**config.mk**
```make
export PLATFORM = ihp-sg13g2
export DESIGN_NAME = stereo_sample_framer
export DESIGN_NICKNAME = d
export VERILOG_FILES = /design/src/rtl/stereo_sample_framer.sv
export SDC_FILE = /design/constraint.sdc
export NUM_CORES = 1
export LEC_CHECK = 0
export ABC_AREA = 1
export BUFFER_PORTS_ARGS = -buffer_cell sg13g2_buf_4
export CAP_MARGIN = 10
export CORE_ASPECT_RATIO = 0.5
export CORE_MARGIN = 20
export CORE_UTILIZATION = 62
export CTS_CLUSTER_DIAMETER = 120
export DETAILED_ROUTE_END_ITERATION = 10
export MAX_ROUTING_LAYER = Metal4
export PLACE_DENSITY_LB_ADDON = 0.08
export SLEW_MARGIN = 20
export SYNTH_ARGS = -nofsm -noshare
export SYNTH_HDL_FRONTEND = slang
export SYNTH_SLANG_ARGS = --single-unit
export TNS_END_PERCENT = 20
```
**constraint.sdc**
```tcl
create_clock -name clock -period 2.18 [get_ports clock]
set_input_delay 0.327 -clock clock [delete_from_list [all_inputs] [get_ports clock]]
set_output_delay 0.327 -clock clock [all_outputs]
set_load 0.05 [all_outputs]
```
**src/rtl/stereo_sample_framer.sv**
```systemverilog
// Pairs independent left/right 12-bit sample strobes into stereo frames and
// streams each frame as four tagged bytes; one frame in flight plus one pending.
module stereo_sample_framer #(
    parameter logic [3:0] LEFT_TAG  = 4'hA,
    parameter logic [3:0] RIGHT_TAG = 4'h5,
    parameter int         CNT_WIDTH = 8
) (
    input  logic                 clock,
    input  logic                 reset,
    input  logic [11:0]          ldata,
    input  logic                 lstrb,
    input  logic [11:0]          rdata,
    input  logic                 rstrb,
    output logic [7:0]           out_data,
    output logic                 out_valid,
    output logic                 out_last,
    input  logic                 out_ready,
    output logic [CNT_WIDTH-1:0] drop_cnt,
    output logic [CNT_WIDTH-1:0] skew_cnt,
    output logic [2:0]           dbg_state
);

    typedef enum logic [2:0] {IDLE, B0, B1, B2, B3} state_t;

    localparam logic [CNT_WIDTH-1:0] CNT_ONE = {{(CNT_WIDTH-1){1'b0}}, 1'b1};
    localparam logic [CNT_WIDTH-1:0] CNT_MAX = {CNT_WIDTH{1'b1}};

    state_t                state_q, state_d;
    logic [11:0]           lcap_q, lcap_d, rcap_q, rcap_d;
    logic                  lval_q, lval_d, rval_q, rval_d;
    logic                  pend_q, pend_d;
    logic [11:0]           pend_l_q, pend_l_d, pend_r_q, pend_r_d;
    logic [11:0]           sh_l_q, sh_l_d, sh_r_q, sh_r_d;
    logic [CNT_WIDTH-1:0]  drop_q, drop_d, skew_q, skew_d;

    logic [11:0]           l_now, r_now;
    logic                  pair, accept, consume, skew_evt, drop_evt;

    // Stream handshake: a byte transfers in any cycle with out_valid && out_ready;
    // while out_valid && !out_ready, out_data and out_last hold their values and
    // out_valid stays high until the byte is taken.
    assign accept = out_valid && out_ready;

    // A strobing channel contributes its current-cycle data to the pair.
    always_comb begin
        l_now    = lstrb ? ldata : lcap_q;
        r_now    = rstrb ? rdata : rcap_q;
        pair     = (lval_q | lstrb) & (rval_q | rstrb);
        skew_evt = (lstrb & lval_q) | (rstrb & rval_q);
        consume  = pend_q && ((state_q == IDLE) || ((state_q == B3) && accept));
        drop_evt = pair & pend_q & ~consume;
    end

    always_comb begin
        lcap_d   = l_now;
        rcap_d   = r_now;
        lval_d   = pair ? 1'b0 : (lval_q | lstrb);
        rval_d   = pair ? 1'b0 : (rval_q | rstrb);
        pend_d   = pend_q & ~consume;
        pend_l_d = pend_l_q;
        pend_r_d = pend_r_q;
        if (pair && (!pend_q || consume)) begin
            pend_d   = 1'b1;
            pend_l_d = l_now;
            pend_r_d = r_now;
        end
        drop_d = (drop_evt && drop_q != CNT_MAX) ? drop_q + CNT_ONE : drop_q;
        skew_d = (skew_evt && skew_q != CNT_MAX) ? skew_q + CNT_ONE : skew_q;
    end

    always_comb begin
        state_d = state_q;
        sh_l_d  = sh_l_q;
        sh_r_d  = sh_r_q;
        case (state_q)
            IDLE: begin
                if (pend_q) begin
                    sh_l_d  = pend_l_q;
                    sh_r_d  = pend_r_q;
                    state_d = B0;
                end
            end
            B0: if (accept) state_d = B1;
            B1: if (accept) state_d = B2;
            B2: if (accept) state_d = B3;
            B3: begin
                if (accept) begin
                    // Chain straight into the next frame to avoid an idle bubble.
                    if (pend_q) begin
                        sh_l_d  = pend_l_q;
                        sh_r_d  = pend_r_q;
                        state_d = B0;
                    end else begin
                        state_d = IDLE;
                    end
                end
            end
            default: state_d = IDLE;
        endcase
    end

    always_comb begin
        out_valid = 1'b0;
        out_last  = 1'b0;
        out_data  = 8'h00;
        case (state_q)
            B0: begin
                out_valid = 1'b1;
                out_data  = {LEFT_TAG, sh_l_q[11:8]};
            end
            B1: begin
                out_valid = 1'b1;
                out_data  = sh_l_q[7:0];
            end
            B2: begin
                out_valid = 1'b1;
                out_data  = {RIGHT_TAG, sh_r_q[11:8]};
            end
            B3: begin
                out_valid = 1'b1;
                out_last  = 1'b1;
                out_data  = sh_r_q[7:0];
            end
            default: ;
        endcase
    end

    always_ff @(posedge clock) begin
        if (!reset) begin
            state_q  <= IDLE;
            lcap_q   <= 12'h000;
            rcap_q   <= 12'h000;
            lval_q   <= 1'b0;
            rval_q   <= 1'b0;
            pend_q   <= 1'b0;
            pend_l_q <= 12'h000;
            pend_r_q <= 12'h000;
            sh_l_q   <= 12'h000;
            sh_r_q   <= 12'h000;
            drop_q   <= '0;
            skew_q   <= '0;
        end else begin
            state_q  <= state_d;
            lcap_q   <= lcap_d;
            rcap_q   <= rcap_d;
            lval_q   <= lval_d;
            rval_q   <= rval_d;
            pend_q   <= pend_d;
            pend_l_q <= pend_l_d;
            pend_r_q <= pend_r_d;
            sh_l_q   <= sh_l_d;
            sh_r_q   <= sh_r_d;
            drop_q   <= drop_d;
            skew_q   <= skew_d;
        end
    end

    assign drop_cnt  = drop_q;
    assign skew_cnt  = skew_q;
    assign dbg_state = state_q;

endmodule
```
======== Word level (Yosys, flattened, before mapping) ========
Cells that the tools add are included.
W data, S select, Z words.
storage, ports and cells
  bits of input ports ..................... 29
  word-level logic and storage cells ...... 70
  output and inout bits ................... 29
  register bits ........................... 94
operators by class
  equal/unequal tests ..................... 11
  reduce and logical (&&, ||, !) cells .... 15
  multiplexer cells ....................... 19
  bitwise operators ....................... 11
  add/subtract/negate cells ............... 2
operator list
  kind                   count
  $mux W12               6
  $pmux W12 S2           2
  $pmux W8 S4            1
  $add A8 B1 Y8 const B  2
  $ne A8 B8 Y1 const B   2
  $mux W3                5
  $pmux W3 S5            1
  $ne A2 B2 Y1 const B   5
  $and A1 B1 Y1          6
  $eq A3 B2 Y1 const B   2
  $logic_and A1 B1 Y1    6
  $reduce_and A5 Y1      1
  $mux W1                4
  $reduce_or A4 Y1       1
  $eq A3 B1 Y1 const B   1
  $eq A3 B3 Y1 const B   1
  $logic_not A3 Y1       1
  $or A1 B1 Y1           3
  $logic_or A1 B1 Y1     2
  $not A1 Y1             2
  $reduce_and A2 Y1      1
  $reduce_bool A2 Y1     1
  $reduce_or A2 Y1       1
  $logic_not A1 Y1       1

======== Longest topological paths before layout ========
Gate-level depths: netlist of the first run.
  depth in word-level cells ............... 10
  mapped depth ............................ 10

======== Worst setup path before layout of the first run ========
No wires, ideal clock.
  kind .................................... register to output
  start point ............................. register state_q[0], in the netlist dbg_state[0]
  end point ............................... output port out_data[3]
  cell stages (with the launch flop) ...... 7
  required time ........................... 1.853 ns
  data arrival time ....................... 1.338 ns
  setup slack ............................. 0.515 ns
  cell sequence ........................... dfrbpq_1 > buf_4 > nor2_1 > nand2_1 > inv_1 > a22oi_1 > nand3_1
between the ends
  cells in the longest elaborated chain, start to end .. 2
ends and longest elaborated chain
  element                                     RTL line  RTL
  from (decl)                                 28        state_t state_q, state_d;
  from (signal assigned)                      143       state_q <= state_d;
  $eq A3 B3 Y1, or another cell as far along  106       case (state_q)
  $pmux W8 S4 *                               106
  to (decl)                                   14        output logic [7:0] out_data,
Every way passes the cells marked *; elsewhere a longest branch is shown, timed or not.

======== Worst setup path after layout of the first run ========
  start point ............................. register state_q[1], in the netlist dbg_state[1]
  end point ............................... output port out_data[7]
Same word-level chain as after synthesis.

==> flow_summary.toml, run 1 <==
[flow_run]
maxCapViolations = 0

[floorplan]
tap_cells = 0
die_x_um = 201
fp.dieH_um = 120
num_rows = 20
start_util = 0.660
coreArea_um2 = 12100
dieArea_um2 = 24100
io_pins = 58

[global_route]
grt_max_degree = 17
grt_pass1_vias = 3780
grt_usage = 0.116
grt_pass1_wl_um = 23100
overflow = 0
antenna_found_initial = 0

[critical_path]
r2r_setup_slack_ns = 0.61
worst_path_dominant_cell_family = "simple AND/OR/NAND/NOR gates"
crit_path_end_kind = "primary output"
crit_slowest_cell = "nor2_1"
worstPathCellList = "inv_1 > nor2_1 > inv_1 > nor2_1 > a21oi_1 > o21ai_1 > buf_4"
crit_type = "register to primary output"
slowest_delay_ns = 0.27
r2r-start = "dbg_state[0]"
path_buf_inv = 3
r2r_cells = 10
crit_required_ns = 1.85
cp-start-kind = "register"
path_max_fanout = 7
worstReg2RegEnd = "pend_r_q[8]"
crit_arrival_ns = 1.45

[sta]
timing.fmax_ghz = 0.564
slew_violations = 0
tightestPinTransition_ns = 0.446
timing_hold_violations_final = 0
period_share = 0.814
finalSetupViolCount = 0
max_slew_margin = 0.822
rsz0062_at_grt = "no"
drv_fanout = 1
period_needed_ns = 1.77
setup_tns_ns = 0
clock_skew_ns = 0.00650

[power]
max-vdd-ir-drop_mv = 7.12
powerDensity_nw_per_um2 = 479
p_leak_nw = 196

[run_status]
violations = "max-fanout violations"
outcome = "complete, but fails checks"

[finish]
fillers = 416
stdcell_count = 687
multiInputGateArea_um2 = 2690
n_antenna_cell = 0
register_area_um2 = 4600
post_route_cells_drive_above_1_share = 0.121
synthToLayoutAreaGrowth_pct = 28.8
fin_area_um2 = 10300
final_nets = 716

[cts]
clk_pin_slew_ns = 0.03
tritoncts = "done"
clock_path_buffers = 2
clock-root-buffer = "buf_8"
htreeDepth = 4
clock-sinks = 94
post_cts.repair.setup_buffers = 0
cts_buffers = 17
cts_resized = 0
clock_latency_ns = 0.30
cts_hold_buf = 0

[routing]
vias = 3568
ant_nets = 0
drt-initial-drc-count = 169
vias_per_cell = 5.19
drtPass1Iterations = 4
remaining_drc_errors = 0
metal4_length_um = 404
wirelength_um = 14200
wl_per_cell_um = 20.7
wl_metal2_um = 7560
metal3_length_um = 6250

[synthesis]
synth_area_per_cell_um2 = 15.8
ys_warn_count = 1
yosysTopAreaCell = "dfrbpq_1"
yosysTopAreaCellShare = 0.576
syn-instance-count = 507
yosysUniqueCellTypes = 26
synth.most_common_cell = "dfrbpq_1"
synthTopCellsByArea = "dfrbpq_1, a21oi_1, o21ai_1, nor2_1, inv_1"
seq_area_frac_synth = 0.576
netlist_area_um2 = 8000
ys_ff_latch = 94
synth_common_cells = "dfrbpq_1, inv_1, a21oi_1, nor2_1, o21ai_1"
synthFlopType = "dfrbpq_1"

[place]
dpl.hpwl_um = 10600
port_buffers = 57
place_congestion = 0.604
dp.cells = 668
dpl_cell_area_um2 = 9540

[hold_path]
hold_path.startpoint = "reset"
holdCritPathClass = "input port to register"
hold_end = "pend_l_q[8]"
hold_depth = 3
## tightest hold or removal path: cells and delay by family
kind / cells / cell delay (ns)
buffers and inverters: 1 / 0.08
AOI/OAI and AO/OA: 2 / 0.08
## stage by stage
stage / setup WS, ns / total power, mW / util / hold WS, ns
final: 0.406 / 4.94 / 0.850 / 0.218
after global routing: 0.299 / 5.10 / 0.850 / 0.224
after CTS: 0.402 / 4.96 / 0.850 / 0.215
after detailed placement: 0.561 / 3.34 / 0.787 / 0.286
after global placement: 0.717 / 3.31 / 0.787 / 0.279
after floorplan: 0.515 / 3.10 / - / 0.266
## how the worst max path moves through the flow
| stage | slack [ns] | cells past startpoint | to | startpoint |
|---|---|---|---|---|
| after floorplan | 0.52 | 6 | out_data[3] | dbg_state[0] |
| after global placement | 0.72 | 11 | pend_r_q[2] | out_ready |
| after detailed placement | 0.56 | 11 | pend_r_q[8] | out_ready |
| after CTS | 0.40 | 7 | out_data[1] | dbg_state[0] |
| after global routing | 0.30 | 7 | out_data[2] | dbg_state[0] |
| final | 0.41 | 7 | out_data[7] | dbg_state[1] |
## kinds of logic (layout without fill, tap and decap cells)
family / count (synthesis) / after routing / share of synthesized area
compound gates: 152 / 152 / 0.182
xor+xnor: 7 / 7 / 0.0127
other cells: 1 / 94 / 0.000907
buf+inv: 111 / 198 / 0.0873
flops: 94 / 94 / 0.576
simple gates: 142 / 142 / 0.142
## placed cells by master, fill, tap and decap left out, types with 32 or more instances in the layout
cell      count
dfrbpq_1     94
buf_1        38
buf_4        57
nand2_1      32
nor2_1       69
a21oi_1      71
tiehi        94
inv_1        84
o21ai_1      57
## per-layer routing
metal   vias up  part of all wire  track usage
Metal5        -                 0            -
Metal4        0             0.028     0.000379
Metal3       65              0.44        0.134
Metal2     1538              0.53        0.207
Metal1     1965                 -            -
## sequential cells by signal, indices dropped and copies added, names as in the netlist
register and flops:
skew_cnt 8, sh_l_q 12, lcap_q 12, pend_l_q 12
rval_q 1, dbg_state 3, sh_r_q 12, pend_q 1
drop_cnt 8, lval_q 1, rcap_q 12, pend_r_q 12
## cell type report
type	count	share of cell area
clock buffers	17	0.0727
clock inverters	2	0.00106
inverters	84	0.0451
multi-input cells	301	0.261
flip-flops and latches	94	0.447
tie cells	94	0.0662
repair buffers	95	0.107
## report_power, final
| part | switching (mW) | internal (mW) | total (mW) |
|---|---|---|---|
| Sequential | 0.0597 | 2.58 | 2.64 |
| Clock | 0.504 | 1.10 | 1.60 |
| Combinational | 0.468 | 0.228 | 0.696 |
| Total | 1.03 | 3.90 | 4.94 |
No activity file was read; power rests on OpenSTA's default activity.
==> inputs of run 2 (changes only) <==
--- a/config.mk
+++ b/config.mk
@@ -5,12 +5,12 @@
 export SDC_FILE = /design/constraint.sdc
 export NUM_CORES = 1
 export LEC_CHECK = 0
-export ABC_AREA = 1
+export ABC_AREA = 0
 export BUFFER_PORTS_ARGS = -buffer_cell sg13g2_buf_4
 export CAP_MARGIN = 10
 export CORE_ASPECT_RATIO = 0.5
 export CORE_MARGIN = 20
-export CORE_UTILIZATION = 62
+export CORE_UTILIZATION = 58
 export CTS_CLUSTER_DIAMETER = 120
 export DETAILED_ROUTE_END_ITERATION = 10
 export MAX_ROUTING_LAYER = Metal4
==> constraint.sdc (replaced) <==
create_clock -name clock -period 1.8 [get_ports clock]
set_input_delay 0.27 -clock clock [delete_from_list [all_inputs] [get_ports clock]]
set_output_delay 0.27 -clock clock [all_outputs]
set_load 0.05 [all_outputs]
==> flow_summary.toml, run 2 <==
[run_status]
outcome = "complete, but fails checks"
violations = "max-fanout violations"

[critical_path]
crit_slowest_cell = "dfrbpq_1"
crit_arrival_ns = 1.42
crit_path_end_kind = "primary output"
crit_required_ns = 1.53
cp-start-kind = "register"
r2r_cells = 5
slowest_delay_ns = 0.26
worst_path_dominant_cell_family = "buffers and inverters"
path_buf_inv = 2
worstPathCellList = "buf_1 > nor2b_2 > a22oi_1 > o21ai_1 > buf_4"
path_max_fanout = 8
crit_type = "register to primary output"
crit_cells = 5

[floorplan]
dieArea_um2 = 26300
num_rows = 21
fp.dieH_um = 125
io_pins = 58
die_x_um = 210
tap_cells = 0
start_util = 0.623
coreArea_um2 = 13500

[power]
powerDensity_nw_per_um2 = 508
totalPowerFinal_mw = 5.36
p_leak_nw = 262
p_sw_mw = 0.875
swShare = 0.163
pwr-share-comb = 0.077
max-vdd-ir-drop_mv = 7.90
internal_power_mw = 4.49
p_clk_frac = 0.363
seqPwrFrac = 0.561

[hold_path]
holdCritPathClass = "input port to register"
hold_depth = 4

[sta]
timing.fmax_ghz = 0.590
hold_ws_ns = 0.224
tightestPinTransition_ns = 0.276
setup_tns_ns = 0
period_needed_ns = 1.69
max_slew_margin = 0.890
clock_skew_ns = 0.00405
timing_hold_violations_final = 0
period_share = 0.941
slew_violations = 0
rsz0062_at_grt = "no"
finalSetupViolCount = 0
drv_fanout = 1

[finish]
final_cell_mix = "dfrbpq_1, tiehi, mux2_1"
n_antenna_cell = 0
post_route_cells_drive_above_1_share = 0.142
fillers = 538
final_nets = 642
synthToLayoutAreaGrowth_pct = 25.4

[synthesis]
syn-instance-count = 438
synth_area_per_cell_um2 = 19.2
yosysUniqueCellTypes = 32
netlist_area_um2 = 8410
synth_common_cells = "dfrbpq_1, mux2_1, nor3_1, and2_1, a21oi_1"
yosysTopAreaCell = "dfrbpq_1"
synthFlopType = "dfrbpq_1"
synth.most_common_cell = "dfrbpq_1"
yosysTopAreaCellShare = 0.548
ys_ff_latch = 94
synthTopCellsByArea = "dfrbpq_1, mux2_1, nor3_1, and2_1, a21oi_1"
seq_area_frac_synth = 0.548
ys_warn_count = 1

[routing]
vias_per_cell = 5.58
wl_metal2_um = 7440
metal4_length_um = 213
wl_per_cell_um = 23.6
drtPass1Iterations = 4
drt-initial-drc-count = 189
metal3_length_um = 6830
remaining_drc_errors = 0
vias = 3422
ant_nets = 0
wirelength_um = 14500

[cts]
cts_hold_buf = 0
clock_latency_ns = 0.29
clock_path_buffers = 2
tritoncts = "done"
clock-root-buffer = "buf_8"
clk_pin_slew_ns = 0.03
htreeDepth = 4
cts_buffers = 17
clock-sinks = 94

[global_route]
grt_pass1_wl_um = 23500
antenna_found_initial = 0
grt_pass1_vias = 3693
grt_max_degree = 17
grt_usage = 0.108
overflow = 0

[flow_run]
maxCapViolations = 0

[place]
port_buffers = 57
place_congestion = 0.617
dpl.hpwl_um = 11300
## run 2: kinds of logic after synthesis
kind of cell / Yosys count / share of synthesized area
AND/OR/NAND/NOR: 180 / 0.199
XOR/XNOR: 2 / 0.00345
buffers and inverters: 46 / 0.0576
flip-flops: 94 / 0.548
other: 1 / 0.000863
multiplexers: 59 / 0.127
AO/OA/AOI/OAI: 56 / 0.0641
## run 2: final cells by class
class	count	area, um^2	area share
Sequential cell	94	4600	0.437
Multi-Input combinational cell	297	3310	0.314
Timing Repair Buffer	98	1130	0.107
Clock buffer	17	749	0.0710
Tie cell	94	682	0.0647
Inverter	11	59.9	0.00568
Clock inverter	2	10.9	0.00103
## run 2: timing repair
| action | CTS | global route |
|---|---|---|
| setup buffers | 0 | 0 |
| resized for setup | 0 | 1 |
| endpoints found under the setup margin | 0 | 1 |
## run 2: through the flow
| stage | setup WS (ns) | instance area [um^2] | utilization | cells |
|---|---|---|---|---|
| after floorplan | 0.331 | 9080 | - | 531 |
| after global placement | 0.425 | 9790 | 0.725 | 594 |
| after detailed placement | 0.409 | 9790 | 0.725 | 594 |
| after CTS | 0.102 | 10500 | 0.782 | 613 |
| after global routing | 0.00112 | 10500 | 0.782 | 613 |
| final | 0.106 | 10500 | 0.782 | 613 |
## run 2: power by group through the flow
stage | Clock, mW | Sequential (mW) | Combinational, mW
after floorplan | 0 | 3.03 | 0.306
after global placement | 0 | 3.03 | 0.399
after detailed placement | 0 | 3.03 | 0.407
after CTS | 1.96 | 3.01 | 0.410
after global routing | 2.03 | 3.01 | 0.456
final | 1.94 | 3.01 | 0.412
## run 2: final timing paths
path,start,slack (ns),to
worst max-delay path,dbg_state[1],0.11,out_data[3]
worst min-delay path,out_ready,0.22,dbg_state[2]
worst max register to register,dbg_state[1],0.49,sh_r_q[9]
worst min register to register,pend_r_q[9],0.29,pend_r_q[9]
## run 2: metal layers
metal / part of all wire / vias up / track usage
Metal5: 0 / - / -
Metal4: 0.015 / 0 / 0
Metal3: 0.47 / 55 / 0.136
Metal2: 0.51 / 1522 / 0.180
Metal1: - / 1845 / -
## run 2: worst register-to-register path: stages (launching register included)
cell      delay (ns)
dfrbpq_1        0.24
nor2_2          0.16
nand3_1         0.27
buf_1           0.25
mux2_1          0.19
and2_1          0.09
==> inputs of run 3 (changes only) <==
--- a/config.mk
+++ b/config.mk
@@ -9,12 +9,12 @@
 export BUFFER_PORTS_ARGS = -buffer_cell sg13g2_buf_4
 export CAP_MARGIN = 10
 export CORE_ASPECT_RATIO = 0.5
-export CORE_MARGIN = 20
 export CORE_UTILIZATION = 58
 export CTS_CLUSTER_DIAMETER = 120
 export DETAILED_ROUTE_END_ITERATION = 10
 export MAX_ROUTING_LAYER = Metal4
 export PLACE_DENSITY_LB_ADDON = 0.08
+export RECOVER_POWER = 25
 export SLEW_MARGIN = 20
 export SYNTH_ARGS = -nofsm -noshare
 export SYNTH_HDL_FRONTEND = slang
==> flow_summary.toml, run 3 (synthesized netlist as in run 2, its figures left out) <==
[routing]
metal3_length_um = 6450
remaining_drc_errors = 0
wl_metal2_um = 7680
vias_per_cell = 5.50
drt-initial-drc-count = 223
wirelength_um = 14300
ant_nets = 0
metal4_length_um = 148
vias = 3358
drtPass1Iterations = 4
wl_per_cell_um = 23.4

[finish]
post_route_cells_drive_above_1_share = 0.134
fillers = 635
synthToLayoutAreaGrowth_pct = 24.8
final_nets = 639
stdcell_count = 610
fin_area_um2 = 10500
final_cell_mix = "dfrbpq_1, tiehi, mux2_1"
n_antenna_cell = 0

[critical_path]
crit_type = "register to primary output"
path_max_fanout = 7
crit_arrival_ns = 1.37
crit_required_ns = 1.53
crit_path_end_kind = "primary output"
cp-start-kind = "register"

[global_route]
antenna_found_initial = 0
grt_pass1_wl_um = 23000
grt_max_degree = 17
grt_usage = 0.116
grt_pass1_vias = 3561
overflow = 0

[sta]
max_slew_margin = 0.881
rsz0062_at_grt = "no"
slew_violations = 0
tightestPinTransition_ns = 0.297
period_share = 0.910
timing_hold_violations_final = 0
finalSetupViolCount = 0
timing.fmax_ghz = 0.611
period_needed_ns = 1.64
clock_skew_ns = 0.00377
setup_tns_ns = 0
drv_fanout = 1

[floorplan]
die_x_um = 205
start_util = 0.595
coreArea_um2 = 14100
dieArea_um2 = 24700
num_rows = 22
io_pins = 58
fp.dieH_um = 120
tap_cells = 0

[flow_run]
maxCapViolations = 0

[power]
swShare = 0.164
p_clk_frac = 0.364
powerDensity_nw_per_um2 = 511
p_leak_nw = 296
pwr-share-comb = 0.075
internal_power_mw = 4.48
max-vdd-ir-drop_mv = 7.91
seqPwrFrac = 0.561
p_sw_mw = 0.878

[place]
dpl.hpwl_um = 10900
dpl_cell_area_um2 = 9760
place_congestion = 0.581
dp.cells = 591
port_buffers = 57

[cts]
clock-sinks = 94
clock-root-buffer = "buf_8"
post_cts.repair.setup_buffers = 0
clk_pin_slew_ns = 0.03
cts_resized = 0
clock_path_buffers = 2
cts_buffers = 17
tritoncts = "done"
cts_hold_buf = 0
htreeDepth = 4
clock_latency_ns = 0.30

[hold_path]
holdCritPathClass = "input port to register"

[run_status]
outcome = "complete, but fails checks"
violations = "max-fanout violations"
-- run 3: cell types whose count changed in the layout (fill, tap and decap cells not counted), sizes merged --
cell	delta
buf	-3
-- run 3: area by class of cell --
class,count,area [um^2],area share
clock buffer,17,749,0.0714
clock inverter,2,10.9,0.00104
inverter,11,59.9,0.00570
multi-input combinational,297,3310,0.315
sequential,94,4600,0.439
tie,94,682,0.0650
timing repair buffer,95,1080,0.103
-- run 3: power by group through the flow --
stage / registers (mW) / clock network (mW) / logic, mW
after floorplan: 3.03 / 0 / 0.306
after global placement: 3.03 / 0 / 0.393
after detailed placement: 3.03 / 0 / 0.400
after CTS: 3.01 / 1.98 / 0.404
after global routing: 3.02 / 2.06 / 0.448
final: 3.01 / 1.95 / 0.403
-- run 3: final timing paths --
check,start,to,slack [ns],cells past startpoint
max,dbg_state[1],out_data[1],0.16,6
min,out_ready,dbg_state[2],0.23,4
max reg2reg,dbg_state[1],pend_r_q[9],0.39,6
min reg2reg,pend_l_q[7],pend_l_q[7],0.30,2
-- run 3: layer usage --
layer / track usage / share of wire
Metal5: - / 0
Metal4: 0 / 0.010
Metal3: 0.132 / 0.45
Metal2: 0.209 / 0.54
-- run 3: per-stage QoR --
step / hold WS, ns / setup WS (ns) / total power [mW] / util
3_3_place_gp: 0.279 / 0.434 / 3.42 / 0.691
3_5_place_dp: 0.290 / 0.408 / 3.43 / 0.691
5_1_grt: 0.234 / 0.0574 / 5.53 / 0.743
2_1_floorplan: 0.270 / 0.331 / 3.33 / -
4_1_cts: 0.213 / 0.156 / 5.39 / 0.745
6_report: 0.225 / 0.162 / 5.36 / 0.743
-- run 3: worst max-delay path, stage by stage, from the launching register on --
cell      delay [ns]
dfrbpq_1        0.25
nor2_2          0.16
and2_1          0.20
buf_1           0.15
nand2_1         0.08
o21ai_1         0.06
buf_4           0.16
